$ cat src/rtl/mc_control_fsm.sv
// Multi-cycle CPU main control FSM (Moore): decodes the registered state into datapath enables.
// Optional macro MEM_WAIT_EN: FETCH, MEMRD and MEMWR stall until MemReady is sampled high.
module mc_control_fsm #(
  parameter int STATE_WIDTH = 4
) (
  input  logic                   Clk,
  input  logic                   Reset,
  input  logic [5:0]             Opcode,
  input  logic                   MemReady,
  output logic                   PCWrite,
  output logic                   PCWriteCond,
  output logic                   IorD,
  output logic                   MemRead,
  output logic                   MemWrite,
  output logic                   IRWrite,
  output logic                   MemtoReg,
  output logic                   ALUSrcA,
  output logic                   RegWrite,
  output logic                   RegDst,
  output logic                   Illegal,
  output logic [1:0]             PCSource,
  output logic [1:0]             ALUSrcB,
  output logic [1:0]             ALUOp,
  output logic [STATE_WIDTH-1:0] State
);

  localparam logic [5:0] OP_RTYPE = 6'b000000;
  localparam logic [5:0] OP_LW    = 6'b100011;
  localparam logic [5:0] OP_SW    = 6'b101011;
  localparam logic [5:0] OP_BEQ   = 6'b000100;
  localparam logic [5:0] OP_J     = 6'b000010;

  typedef enum logic [3:0] {
    FETCH  = 4'd0,
    DECODE = 4'd1,
    MEMADR = 4'd2,
    MEMRD  = 4'd3,
    MEMWB  = 4'd4,
    MEMWR  = 4'd5,
    EXEC   = 4'd6,
    ALUWB  = 4'd7,
    BRANCH = 4'd8,
    JUMP   = 4'd9
  } state_t;

  state_t     state, nextState;
  logic [5:0] opcodeQ;
  logic       illegalQ, illegalD;
  logic       memGo;

`ifdef MEM_WAIT_EN
  assign memGo = MemReady;
`else
  logic unusedMemReady;
  assign unusedMemReady = MemReady;
  assign memGo          = 1'b1;
`endif

  always_ff @(posedge Clk) begin
    if (Reset) begin
      state    <= FETCH;
      opcodeQ  <= '0;
      illegalQ <= 1'b0;
    end else begin
      state    <= nextState;
      illegalQ <= illegalD;
      if (state == DECODE) opcodeQ <= Opcode;
    end
  end

  always_comb begin
    nextState = FETCH;
    illegalD  = 1'b0;
    case (state)
      FETCH:  nextState = memGo ? DECODE : FETCH;
      DECODE: begin
        case (Opcode)
          OP_LW, OP_SW: nextState = MEMADR;
          OP_RTYPE:     nextState = EXEC;
          OP_BEQ:       nextState = BRANCH;
          OP_J:         nextState = JUMP;
          default: begin
            nextState = FETCH;
            illegalD  = 1'b1;
          end
        endcase
      end
      // MEMADR steers on the opcode captured during DECODE, not the live input
      MEMADR: begin
        if (opcodeQ == OP_LW)      nextState = MEMRD;
        else if (opcodeQ == OP_SW) nextState = MEMWR;
        else                       nextState = FETCH;
      end
      MEMRD:  nextState = memGo ? MEMWB : MEMRD;
      MEMWR:  nextState = memGo ? FETCH : MEMWR;
      EXEC:   nextState = ALUWB;
      default: nextState = FETCH;
    endcase
  end

  always_comb begin
    PCWrite     = 1'b0;
    PCWriteCond = 1'b0;
    IorD        = 1'b0;
    MemRead     = 1'b0;
    MemWrite    = 1'b0;
    IRWrite     = 1'b0;
    MemtoReg    = 1'b0;
    ALUSrcA     = 1'b0;
    RegWrite    = 1'b0;
    RegDst      = 1'b0;
    PCSource    = 2'b00;
    ALUSrcB     = 2'b00;
    ALUOp       = 2'b00;
    case (state)
      FETCH: begin
        MemRead = 1'b1;
        IRWrite = 1'b1;
        ALUSrcB = 2'b01;
        PCWrite = 1'b1;
      end
      DECODE: ALUSrcB = 2'b11;
      MEMADR: begin
        ALUSrcA = 1'b1;
        ALUSrcB = 2'b10;
      end
      MEMRD: begin
        MemRead = 1'b1;
        IorD    = 1'b1;
      end
      MEMWB: begin
        RegWrite = 1'b1;
        MemtoReg = 1'b1;
      end
      MEMWR: begin
        MemWrite = 1'b1;
        IorD     = 1'b1;
      end
      EXEC: begin
        ALUSrcA = 1'b1;
        ALUOp   = 2'b10;
      end
      ALUWB: begin
        RegWrite = 1'b1;
        RegDst   = 1'b1;
      end
      BRANCH: begin
        ALUSrcA     = 1'b1;
        ALUOp       = 2'b01;
        PCWriteCond = 1'b1;
        PCSource    = 2'b01;
      end
      JUMP: begin
        PCWrite  = 1'b1;
        PCSource = 2'b10;
      end
      default: ;
    endcase
  end

  assign Illegal = illegalQ;
  assign State   = STATE_WIDTH'(state);

endmodule
$ cat config.mk
export PLATFORM = asap7
export DESIGN_NAME = mc_control_fsm
export DESIGN_NICKNAME = d
export VERILOG_FILES = /design/src/rtl/mc_control_fsm.sv
export SDC_FILE = /design/constraint.sdc
export NUM_CORES = 1
export LEC_CHECK = 0
export BUFFER_PORTS_ARGS = -buffer_cell BUFx2_ASAP7_75t_R
export CAP_MARGIN = 20
export CORE_ASPECT_RATIO = 1.25
export CORE_MARGIN = 2
export CORE_UTILIZATION = 40
export CORNER = BC
export DETAILED_ROUTE_END_ITERATION = 10
export GPL_ROUTABILITY_DRIVEN = 0
export GPL_TIMING_DRIVEN = 0
export PLACE_DENSITY = 0.73
export SETUP_SLACK_MARGIN = 10.0
export SKIP_LAST_GASP = 1
export SYNTH_ARGS = -nofsm -noshare
export SYNTH_HDL_FRONTEND = slang
export SYNTH_SLANG_ARGS = --single-unit
export TNS_END_PERCENT = 1
$ cat constraint.sdc
# times in ps, capacitances in fF
create_clock -name Clk -period 180 [get_ports Clk]
set_input_delay 9 -clock Clk [delete_from_list [all_inputs] [get_ports Clk]]
set_output_delay 9 -clock Clk [all_outputs]
set_load 1 [all_outputs]
# ---- Word-level counts from Yosys, hierarchy flattened
# Cells that the tools add are included.
dict set report op_classes {
  n_reduce_logical 10
  bitwise_logic 1
  muxes 18
  n_eq_ne 15
}
# cell count
set op_table {}
lappend op_table {{6-bit equality test, second input constant} 4}
lappend op_table {{4-bit one-hot mux with 5 select lines} 1}
lappend op_table {{4-bit by 3-bit equality test with 1-bit output, second input constant} 4}
lappend op_table {{4-bit one-hot mux with 4 select lines} 1}
lappend op_table {{2-bit OR reduction} 6}
lappend op_table {{1-bit 2-to-1 mux} 11}
lappend op_table {{4-bit by 2-bit equality test with 1-bit output, second input constant} 2}
lappend op_table {{4-bit equality test, second input constant} 2}
lappend op_table {{2-bit one-hot mux with 2 select lines} 2}
lappend op_table {{6-bit by 2-bit equality test with 1-bit output, second input constant} 1}
lappend op_table {{6-bit by 3-bit equality test with 1-bit output, second input constant} 1}
lappend op_table {{6-bit zero test} 1}
lappend op_table {{3-bit 2-to-1 mux} 2}
lappend op_table {{2-bit one-hot mux with 3 select lines} 1}
lappend op_table {{5-bit OR reduction} 1}
lappend op_table {{4-bit by 1-bit equality test with 1-bit output, second input constant} 1}
lappend op_table {{4-bit zero test} 1}
lappend op_table {{3-bit OR reduction} 1}
lappend op_table {{1-bit NOT} 1}
dict set report word_totals {
  word_cells 47
  input_bits 9
  out_inout_bits 21
  register_bits 11
}

# ---- Longest topological paths before layout
# Gate-level depths: netlist of run 1.
dict set report depth {
  word_depth 4
  ltp_mapped 7
  depth_no_buf 4
}

# ---- Worst setup path after synthesis of run 1
# OpenSTA, ideal clock, no wires.
dict set report synth_timing {
  path_type {reg-to-reg}
  startpoint {register state[1], in the netlist State[1]}
  endpoint {register opcodeQ[1]}
  stages_incl_launch_ff 8
  period_less_slack_ps 152.9
  slack_ps 27.1
  path_buffers 3
  arrival_ps 137.7
  t_required_ps 164.8
  cell_sequence {DFFHQNx1 BUFx6f AND3x1 BUFx6f NAND2x2 BUFx6f NAND2x1 OA211x2}
}
dict set report synth_via {
  elab_chain_len 1
}
# element line
set synth_rtl {}
lappend synth_rtl {{start: declaration} 46} ;# state_t state, nextState;
lappend synth_rtl {{start signal: assignment} 65} ;# state <= nextState;
lappend synth_rtl {{4-bit by 1-bit equality test with 1-bit output} 67} ;# if (state == DECODE) opcodeQ <= Opcode;
lappend synth_rtl {{end signal: assignment} 67}
lappend synth_rtl {{end: declaration} 47} ;# logic [5:0] opcodeQ;
# Every way passes these cells.
# A chain may end at the register's enable or synchronous reset.

# ---- Worst setup path in the final report of run 1
dict set report layout_timing {
  startpoint {register state[3], in the netlist State[3]}
  endpoint {output PCWrite}
}
dict set report layout_via {
  elab_chain_len 3
}
# element line
set layout_rtl {}
lappend layout_rtl {{4-bit equality test or 4-bit zero test (tied branches)} 115} ;# case (state)
lappend layout_rtl {{2-bit OR reduction (no line) (*)} --}
lappend layout_rtl {{1-bit 2-to-1 mux (*)} 115}
lappend layout_rtl {{end: declaration} 10} ;# output logic PCWrite,
# Mark *: on every way between the ends. The rest lies on a longest branch, timed or not.

==> impl_results.md, run 1 <==
- Worst skew pair latency: 30 ps
- Wire length on M2: 113 µm
- Grt ovf: 0
- Pre-CTS setup slack: 20.9 ps
- Largest net degree at the start of global routing: 11
- Syn Nets: 101
- Setup ws final: 10.0 ps
- PD cells: 14,200 mW/mm²
- Setup TNS: 0 ps
- Int Pwr: 168 µW
- Static leakage: 12.5 nW
- Global-route wire length before repair: 391 µm
- Design area: 16.2 µm²
- NumNets Final: 148
- Clock Tree Root: BUFx2
- Die height: 9.87 µm
- CTS max path bufs: 2
- VDD IR max: 5.70 mV
- Avg WL per Cell: 1.47 µm
- Final hold viol count: 0
- I/O pins: 30
- Most common cell after layout, fill and taps aside: BUFx2
- Yosys cell types: 26
- Relative slew margins: 89.8%
- Final setup viols: 0
- Final Critical Period: 170 ps
- M4 wire len: 30 µm
- Clock power frac: 26.2%
- Grt M4 use: 2.19%
- Die W: 8.70 µm
- Startpoint types: flop
- Post-DP HPWL: 205 µm
- Gr usage total: 3.48%
- Outcome: finished clean
- I/O Buffers: 27
- Core area: 26.0 µm²
- Die ar.: 85.8 µm²
- Worst r2r src: State[3]
- Register bit total from synthesis: 11
- Vias in the first global route: 801
- CTS tree: built
- Fraction of layout cells with a size suffix above 1: 60.1%
- Warnings, synthesis: 1
- Cell count after synthesis: 92
- Worst slew pin tran: 32.7 ps
- Number of diodes: 0
- Antenna Nets Post-Route: 0
- M2 usage: 7.88%
- Clock sink count: 11
- Mean Syn Cell Area: 0.120 µm²
- Detailed-route DRC error count: 0
- Max-cap viol count: 0
- H-tree Lvls: 1
- DRT Wirelength: 264 µm
- Clock slew at reported path FFs: 16 ps
- Filler instances: 173
- Post-synthesis sequential area ratio: 29.1%
- Crit path capture type: output port
- Clock skew: 1.86 ps
- Switching power: 62.9 µW
- RSZ-0062 raised after global routing: yes
- Reg power frac: 45.1%
- Drt first-iter violations: 9
- Vias/cell: 5.17
- GR Util M3: 6.03%
- Combinational Power Share: 28.7%
- Critical Path Source: State[3]
- Drt first pass iters: 3
- Via count: 931
- Critical path fanouts, max: 5
- Worst endpoint data arrival time: 161 ps
- Pins Over Slew Limit: 0
- Area after DPL: 14.2 µm²
- Most frequent cells in the layout: BUFx2, BUFx3, DFFHQNx1, AND3x1, BUFx6f
- Final worst path period share: 94.4%
- HP Class: in -> reg
- Critical path required time: 171 ps
- Mapped cell area: 11.0 µm²
- FP Rows: 21
- FMAX: 5880 MHz
- Sw Share: 27.3%
- Crit Path Class: reg -> out
- TritonCTS Buffers: 3
- Starting Density: 42.4%
- DR WL M3: 115 µm
- Busiest grt layer: M2
- Area added between synthesis and finish: 47.1%
- Hold Crit Start: Opcode[3]
## Yosys cell counts, drive strengths merged
master / count / area share, %
AND4: 2 / 1.9
OAI21: 3 / 3.2
INV: 10 / 4.4
AO21: 7 / 5.7
AND5: 1 / 1.1
OA21: 1 / 0.93
NOR2: 3 / 2.4
XNOR2: 1 / 1.5
OR3: 4 / 3.2
OR5: 1 / 1.1
AND2: 7 / 5.6
BUF: 11 / 12
NAND2: 6 / 5.3
XOR2: 2 / 2.9
AND3: 12 / 9.5
AO221: 1 / 1.3
OA211: 7 / 7.4
DFFHQN: 11 / 29
NOR3: 1 / 1.5
OR2: 1 / 0.79
## final cells by class
| cell class | instances | area (µm²) | share of cell area [%] |
|---|---|---|---|
| buffer | 11 | 1.33 | 8.18 |
| clock buffer | 4 | 0.292 | 1.80 |
| inverter | 10 | 0.554 | 3.42 |
| multi-input combinational | 60 | 6.30 | 38.8 |
| sequential | 11 | 3.21 | 19.8 |
| tap | 42 | 1.22 | 7.55 |
| timing repair buffer | 42 | 3.31 | 20.4 |
## worst paths after layout
check | to | slack (ps) | cells after the start
worst max-delay path | PCWrite | 10 | 6
worst max register to register | opcodeQ[1] | 12 | 8
worst min-delay path | opcodeQ[3] | 0.9 | 2
worst min register to register | opcodeQ[4] | 57 | 2
## power by group through the flow
stage | Clock (mW) | Sequential (mW) | Combinational [mW]
2_1_floorplan | 0 | 0.107 | 0.0407
3_3_place_gp | 0 | 0.107 | 0.0539
3_5_place_dp | 0 | 0.107 | 0.0543
4_1_cts | 0.0609 | 0.104 | 0.0550
5_1_grt | 0.0648 | 0.104 | 0.0690
6_report | 0.0605 | 0.104 | 0.0662
## layer usage
layer | vias up | part of all wire [%]
M1 | 401 | -
M2 | 466 | 43
M3 | 54 | 44
M4 | 10 | 11
M5 | 0 | 1.9
M6 | 0 | 0
M7 | - | 0
## logic make-up (layout without fill, tap and decap cells)
kind of cell,after synthesis,after routing,share of synthesized area [%]
buffers and inverters,21,67,15.9
AO/OA/AOI/OAI,19,19,18.5
XOR/XNOR,3,3,4.37
flip-flops,11,11,29.1
AND/OR/NAND/NOR,38,38,32.1
## flip-flops by register name, summed over array words and instances, names as in the netlist
name	count
Illegal	1
opcodeQ	6
State	4
## critical path, cell delays in order, from the launching register on
cell and delay, ps:
DFFHQNx1 43, BUFx6f 17, AND3x1 20, BUFx6f 13
AND2x4 13, AO21x1 11, BUFx3 13
## per-stage QoR
step | power, mW | util (%) | cells | hold WS (ps)
floorplan | 0.147 | - | 92 | 12.6
global placement | 0.161 | 54.6 | 161 | 25.5
detailed placement | 0.161 | 54.6 | 161 | 25.6
CTS | 0.220 | 56.5 | 166 | 0.710
global route | 0.238 | 62.3 | 180 | 0.0541
finish | 0.231 | 62.3 | 180 | 0.919
## repair_timing
item | 4_1_cts | 5_1_grt
gates cloned | 0 | 2
pin swaps | 1 | 2
hold buffers | 1 | 0
gates resized for setup | 2 | 9
setup buffers | 0 | 12
setup endpoints to repair | 5 | 5
endpoints found under the hold margin | 1 | 0
Power figures use the tool's default switching activity.
==> inputs of run 2 (changes only) <==
==> constraint.sdc (replaced) <==
# times in ps, capacitances in fF
create_clock -name Clk -period 180 [get_ports Clk]
set_input_delay 9 -clock Clk [delete_from_list [all_inputs] [get_ports Clk]]
set_output_delay 9 -clock Clk [all_outputs]
set_load 10 [all_outputs]
==> impl_results.md, run 2 (synthesis gave the netlist of run 1 again) <==
- NumNets Final: 141
- Detailed-route DRC error count: 0
- Global-route wire length before repair: 430 µm
- Multi-input logic area: 6.40 µm²
- Most frequent cells in the layout: BUFx2, BUFx6f, DFFHQNx1, AND3x1
- Reg area: 3.21 µm²
- Core area: 26.0 µm²
- Most common cell after layout, fill and taps aside: BUFx2
- Crit Path Class: reg -> out
- Largest Register: opcodeQ
- Area added between synthesis and finish: 46.7%
- Filler instances: 168
- Critical path fanouts, max: 7
- Final hold viol count: 0
- DR WL M3: 116 µm
- Drt first-iter violations: 11
- Final setup viols: 0
- Pins Over Slew Limit: 0
- Max-cap viol count: 0
- Clock skew: 1.58 ps
- WHS Endpoint: opcodeQ[3]
- I/O Buffers: 27
- Clock slew at reported path FFs: 15 ps
- Starting Density: 42.4%
- Reg2Reg Depth: 8
- FMAX: 5810 MHz
- Die height: 9.87 µm
- Via count: 907
- Clock Tree Root: BUFx2
- Startpoint types: flop
- Largest net degree at the start of global routing: 11
- Worst r2r src: State[2]
- Crit path capture type: output port
- VDD IR max: 5.32 mV
- Final core area utilization: 62.1%
- Worst slew pin tran: 36.3 ps
- TritonCTS Buffers: 3
- Hold Path Depth: 2
- Die W: 8.70 µm
- H-tree Lvls: 1
- CTS tree: built
- Setup TNS: 0 ps
- Vias/cell: 5.24
- HP Class: in -> reg
- Avg WL per Cell: 1.47 µm
- FP Rows: 21
- I/O pins: 30
- R2R setup slack: 13 ps
- Reg-to-reg endpoint: opcodeQ[1]
- Outcome: finished clean
- Grt ovf: 0
- Max FFs per register: 6
- Antenna Nets Post-Route: 0
- Drt first pass iters: 4
- M4 wire len: 29 µm
- Worst skew pair latency: 29 ps
- Final Critical Period: 172 ps
- Hold Crit Start: Opcode[3]
- Static leakage: 12.8 nW
- Number of diodes: 0
- Gr usage total: 3.78%
- Wire length on M2: 104 µm
- DRT Wirelength: 254 µm
- Vias in the first global route: 907
- Relative slew margins: 88.6%
- Final worst path period share: 95.6%
- PD cells: 15,200 mW/mm²
- Post-DP HPWL: 201 µm
- Die ar.: 85.8 µm²
- Critical path required time: 171 ps
- RSZ-0062 raised after global routing: yes
- Worst endpoint data arrival time: 163 ps
- Fraction of layout cells with a size suffix above 1: 60.3%
- Clock sink count: 11
- CTS max path bufs: 2
run 2: final cells by class:
cell class | instances | share of cell area [%]
multi-input cells | 60 | 39.6
clock buffers | 4 | 1.80
inverters | 10 | 3.52
repair buffers | 35 | 19.5
well taps | 42 | 7.57
plain buffers | 11 | 8.21
flip-flops and latches | 11 | 19.8
run 2: what timing repair did:
action | 4_1_cts | 5_1_grt
pin swaps | 1 | 1
resized for setup | 23 | 4
hold buffers | 1 | 0
setup endpoints to repair | 13 | 17
setup buffers | 6 | 1
endpoints found under the hold margin | 1 | 0
run 2: layer usage:
layer	global-route usage, %	share of wire [%]	vias up
M4	2.24	11	6
M6	0	0	0
M7	0	0	-
M3	7.46	46	47
M2	7.75	41	467
M5	0.897	1.6	0
M1	-	-	387
run 2: where the power goes:
group          switching, mW  internal [mW]  total (mW)
clock                 0.0307         0.0295      0.0602
sequential           0.00441         0.0997       0.104
combinational         0.0437         0.0371      0.0809
total                 0.0788          0.166       0.245
run 2: worst max path at each step:
stage                 endpoint  slack [ps]     start
finish                 PCWrite           8  State[2]
global route          RegWrite           3  State[0]
CTS                    PCWrite           8  State[2]
detailed placement  opcodeQ[1]          20  State[1]
global placement    opcodeQ[3]          21  State[1]
floorplan             RegWrite           7  State[2]
run 2: metrics by stage:
stage	hold WS [ps]	power [mW]	setup WS [ps]	area [µm²]	std cells
floorplan	12.6	0.164	7.24	11.1	92
global route	0.500	0.252	3.43	16.2	173
global placement	25.5	0.178	21.0	14.3	161
CTS	0.940	0.244	8.49	16.0	172
detailed placement	25.7	0.178	20.4	14.3	161
finish	1.10	0.245	7.97	16.2	173
run 2: critical path, cell delays in order, from the launching register on:
cell      delay [ps]
DFFHQNx1          40
BUFx6f            17
AND3x1            21
BUFx6f            13
AND2x4            13
AO21x2            12
BUFx6f            16
==> inputs of run 3 (changes only) <==
--- a/config.mk
+++ b/config.mk
@@ -9,12 +9,12 @@
 export CAP_MARGIN = 20
 export CORE_ASPECT_RATIO = 1.25
 export CORE_MARGIN = 2
-export CORE_UTILIZATION = 40
+export CORE_UTILIZATION = 50
 export CORNER = BC
 export DETAILED_ROUTE_END_ITERATION = 10
 export GPL_ROUTABILITY_DRIVEN = 0
 export GPL_TIMING_DRIVEN = 0
-export PLACE_DENSITY = 0.73
+export PLACE_DENSITY = 0.86
 export SETUP_SLACK_MARGIN = 10.0
 export SKIP_LAST_GASP = 1
 export SYNTH_ARGS = -nofsm -noshare
==> impl_results.md, run 3 (synthesis gave the netlist of run 1 again) <==
- Max FFs per register: 6
- Gr usage total: 4.30%
- Most frequent cells in the layout: BUFx2, BUFx6f, DFFHQNx1, AND3x1, BUFx3
- Final hold viol count: 0
- Via count: 955
- CTS max path bufs: 2
- Final Critical Period: 173 ps
- Fraction of layout cells with a size suffix above 1: 61.2%
- Critical path fanouts, max: 6
- RSZ-0062 raised after global routing: yes
- Drt first-iter violations: 12
- Reg-to-reg endpoint: State[1]
- Placed cells: 155
- WHS Endpoint: opcodeQ[5]
- Setup TNS: 0 ps
- I/O Buffers: 27
- Number of diodes: 0
- FMAX: 5790 MHz
- CTS tree: built
- PD cells: 15,300 mW/mm²
- Outcome: finished clean
- Vias/cell: 5.62
- Die height: 9.25 µm
- Final setup viols: 0
- Worst r2r src: State[0]
- Total power: 247 µW
- Largest Register: opcodeQ
- Relative slew margins: 88.7%
- Reg2Reg Depth: 8
- Worst skew pair latency: 30 ps
- Startpoint types: flop
- Starting Density: 55.3%
- Hold Path Depth: 2
- Vias in the first global route: 946
- Clock sink count: 11
- Avg WL per Cell: 1.56 µm
- Crit path capture type: output port
- Die W: 8.20 µm
- TritonCTS Buffers: 3
- Pins Over Slew Limit: 0
- Post-DP HPWL: 207 µm
- H-tree Lvls: 1
- Clock Tree Root: BUFx2
- Global-route wire length before repair: 425 µm
- Grt ovf: 0
- Post-Layout Cell Count: 170
- Largest net degree at the start of global routing: 11
- HP Class: in -> reg
- Max-cap viol count: 0
- Clock slew at reported path FFs: 16 ps
- Worst endpoint data arrival time: 164 ps
- Core area: 19.9 µm²
- Drt first pass iters: 3
- I/O pins: 30
- Final worst path period share: 96.0%
- Crit Path Class: reg -> out
- Clock skew: 2.01 ps
- Static leakage: 12.9 nW
- Most common cell after layout, fill and taps aside: BUFx2
- Antenna Nets Post-Route: 0
- VDD IR max: 4.86 mV
- R2R setup slack: 11 ps
- Hold Crit Start: Opcode[5]
- DRT Wirelength: 265 µm
- NumNets Final: 144
- Worst slew pin tran: 36.1 ps
- Critical path required time: 171 ps
- Area added between synthesis and finish: 46.8%
- Detailed-route DRC error count: 0
- FP Rows: 18
- Die ar.: 75.8 µm²
-- run 3: cell count changes in the layout (fill, tap and decap cells not counted), sizes merged --
cell / before / now
BUF: 50 / 53
-- run 3: per-stage QoR --
| stage | hold WS, ps | util, % | setup WS, ps | instance area [µm²] |
|---|---|---|---|---|
| final | 1.73 | 81.1 | 7.26 | 16.2 |
| after CTS | 0.455 | 80.8 | 7.74 | 16.1 |
| after global routing | 0.188 | 81.1 | 2.06 | 16.2 |
| after floorplan | 12.6 | - | 7.24 | 11.1 |
| after global placement | 25.4 | 70.7 | 21.8 | 14.1 |
| after detailed placement | 25.5 | 70.7 | 20.7 | 14.1 |
-- run 3: critical path, stage by stage (launching register included) --
cell,delay [ps]
DFFHQNx1,40
BUFx6f,16
BUFx3,13
AND4x1,22
BUFx3,15
BUFx2,26
-- run 3: area by class of cell --
type	count	area, µm²
timing repair buffer	38	3.38
fill	107	3.76
multi-input combinational	60	6.40
buffer	11	1.33
inverter	10	0.525
tap	36	1.05
clock buffer	4	0.292
sequential	11	3.21
-- run 3: where the power goes --
part | internal [mW] | switching (mW) | total [mW]
clock network | 0.0295 | 0.0314 | 0.0609
logic | 0.0382 | 0.0440 | 0.0822
registers | 0.0997 | 0.00449 | 0.104
total | 0.167 | 0.0799 | 0.247
-- run 3: how the worst max path moves through the flow --
stage               slack [ps]  cells after the start     start         end
floorplan                    7                      5  State[2]    RegWrite
global placement            22                      7  State[1]  opcodeQ[3]
detailed placement          21                      7  State[1]  opcodeQ[1]
CTS                          8                      6  State[2]     PCWrite
global route                 2                      6  State[2]    RegWrite
finish                       7                      5  State[3]    ALUOp[1]
-- run 3: repair_timing --
action                                 in CTS  in global routing
setup endpoints to repair                  13                 18
resized for setup                          24                  0
endpoints found under the hold margin       1                  1
pin swaps                                   2                  1
setup buffers                               9                  0
hold buffers                                1                  1
-- run 3: routing by layer --
layer  global-route usage [%]  routed length, µm  vias up
M3                       9.86                145       48
M4                       1.67                 21       20
M2                       7.04                 87      494
M7                          0                  0        -
M6                          0                  0        0
M1                          -                  -      393
M5                       2.18                 11        0
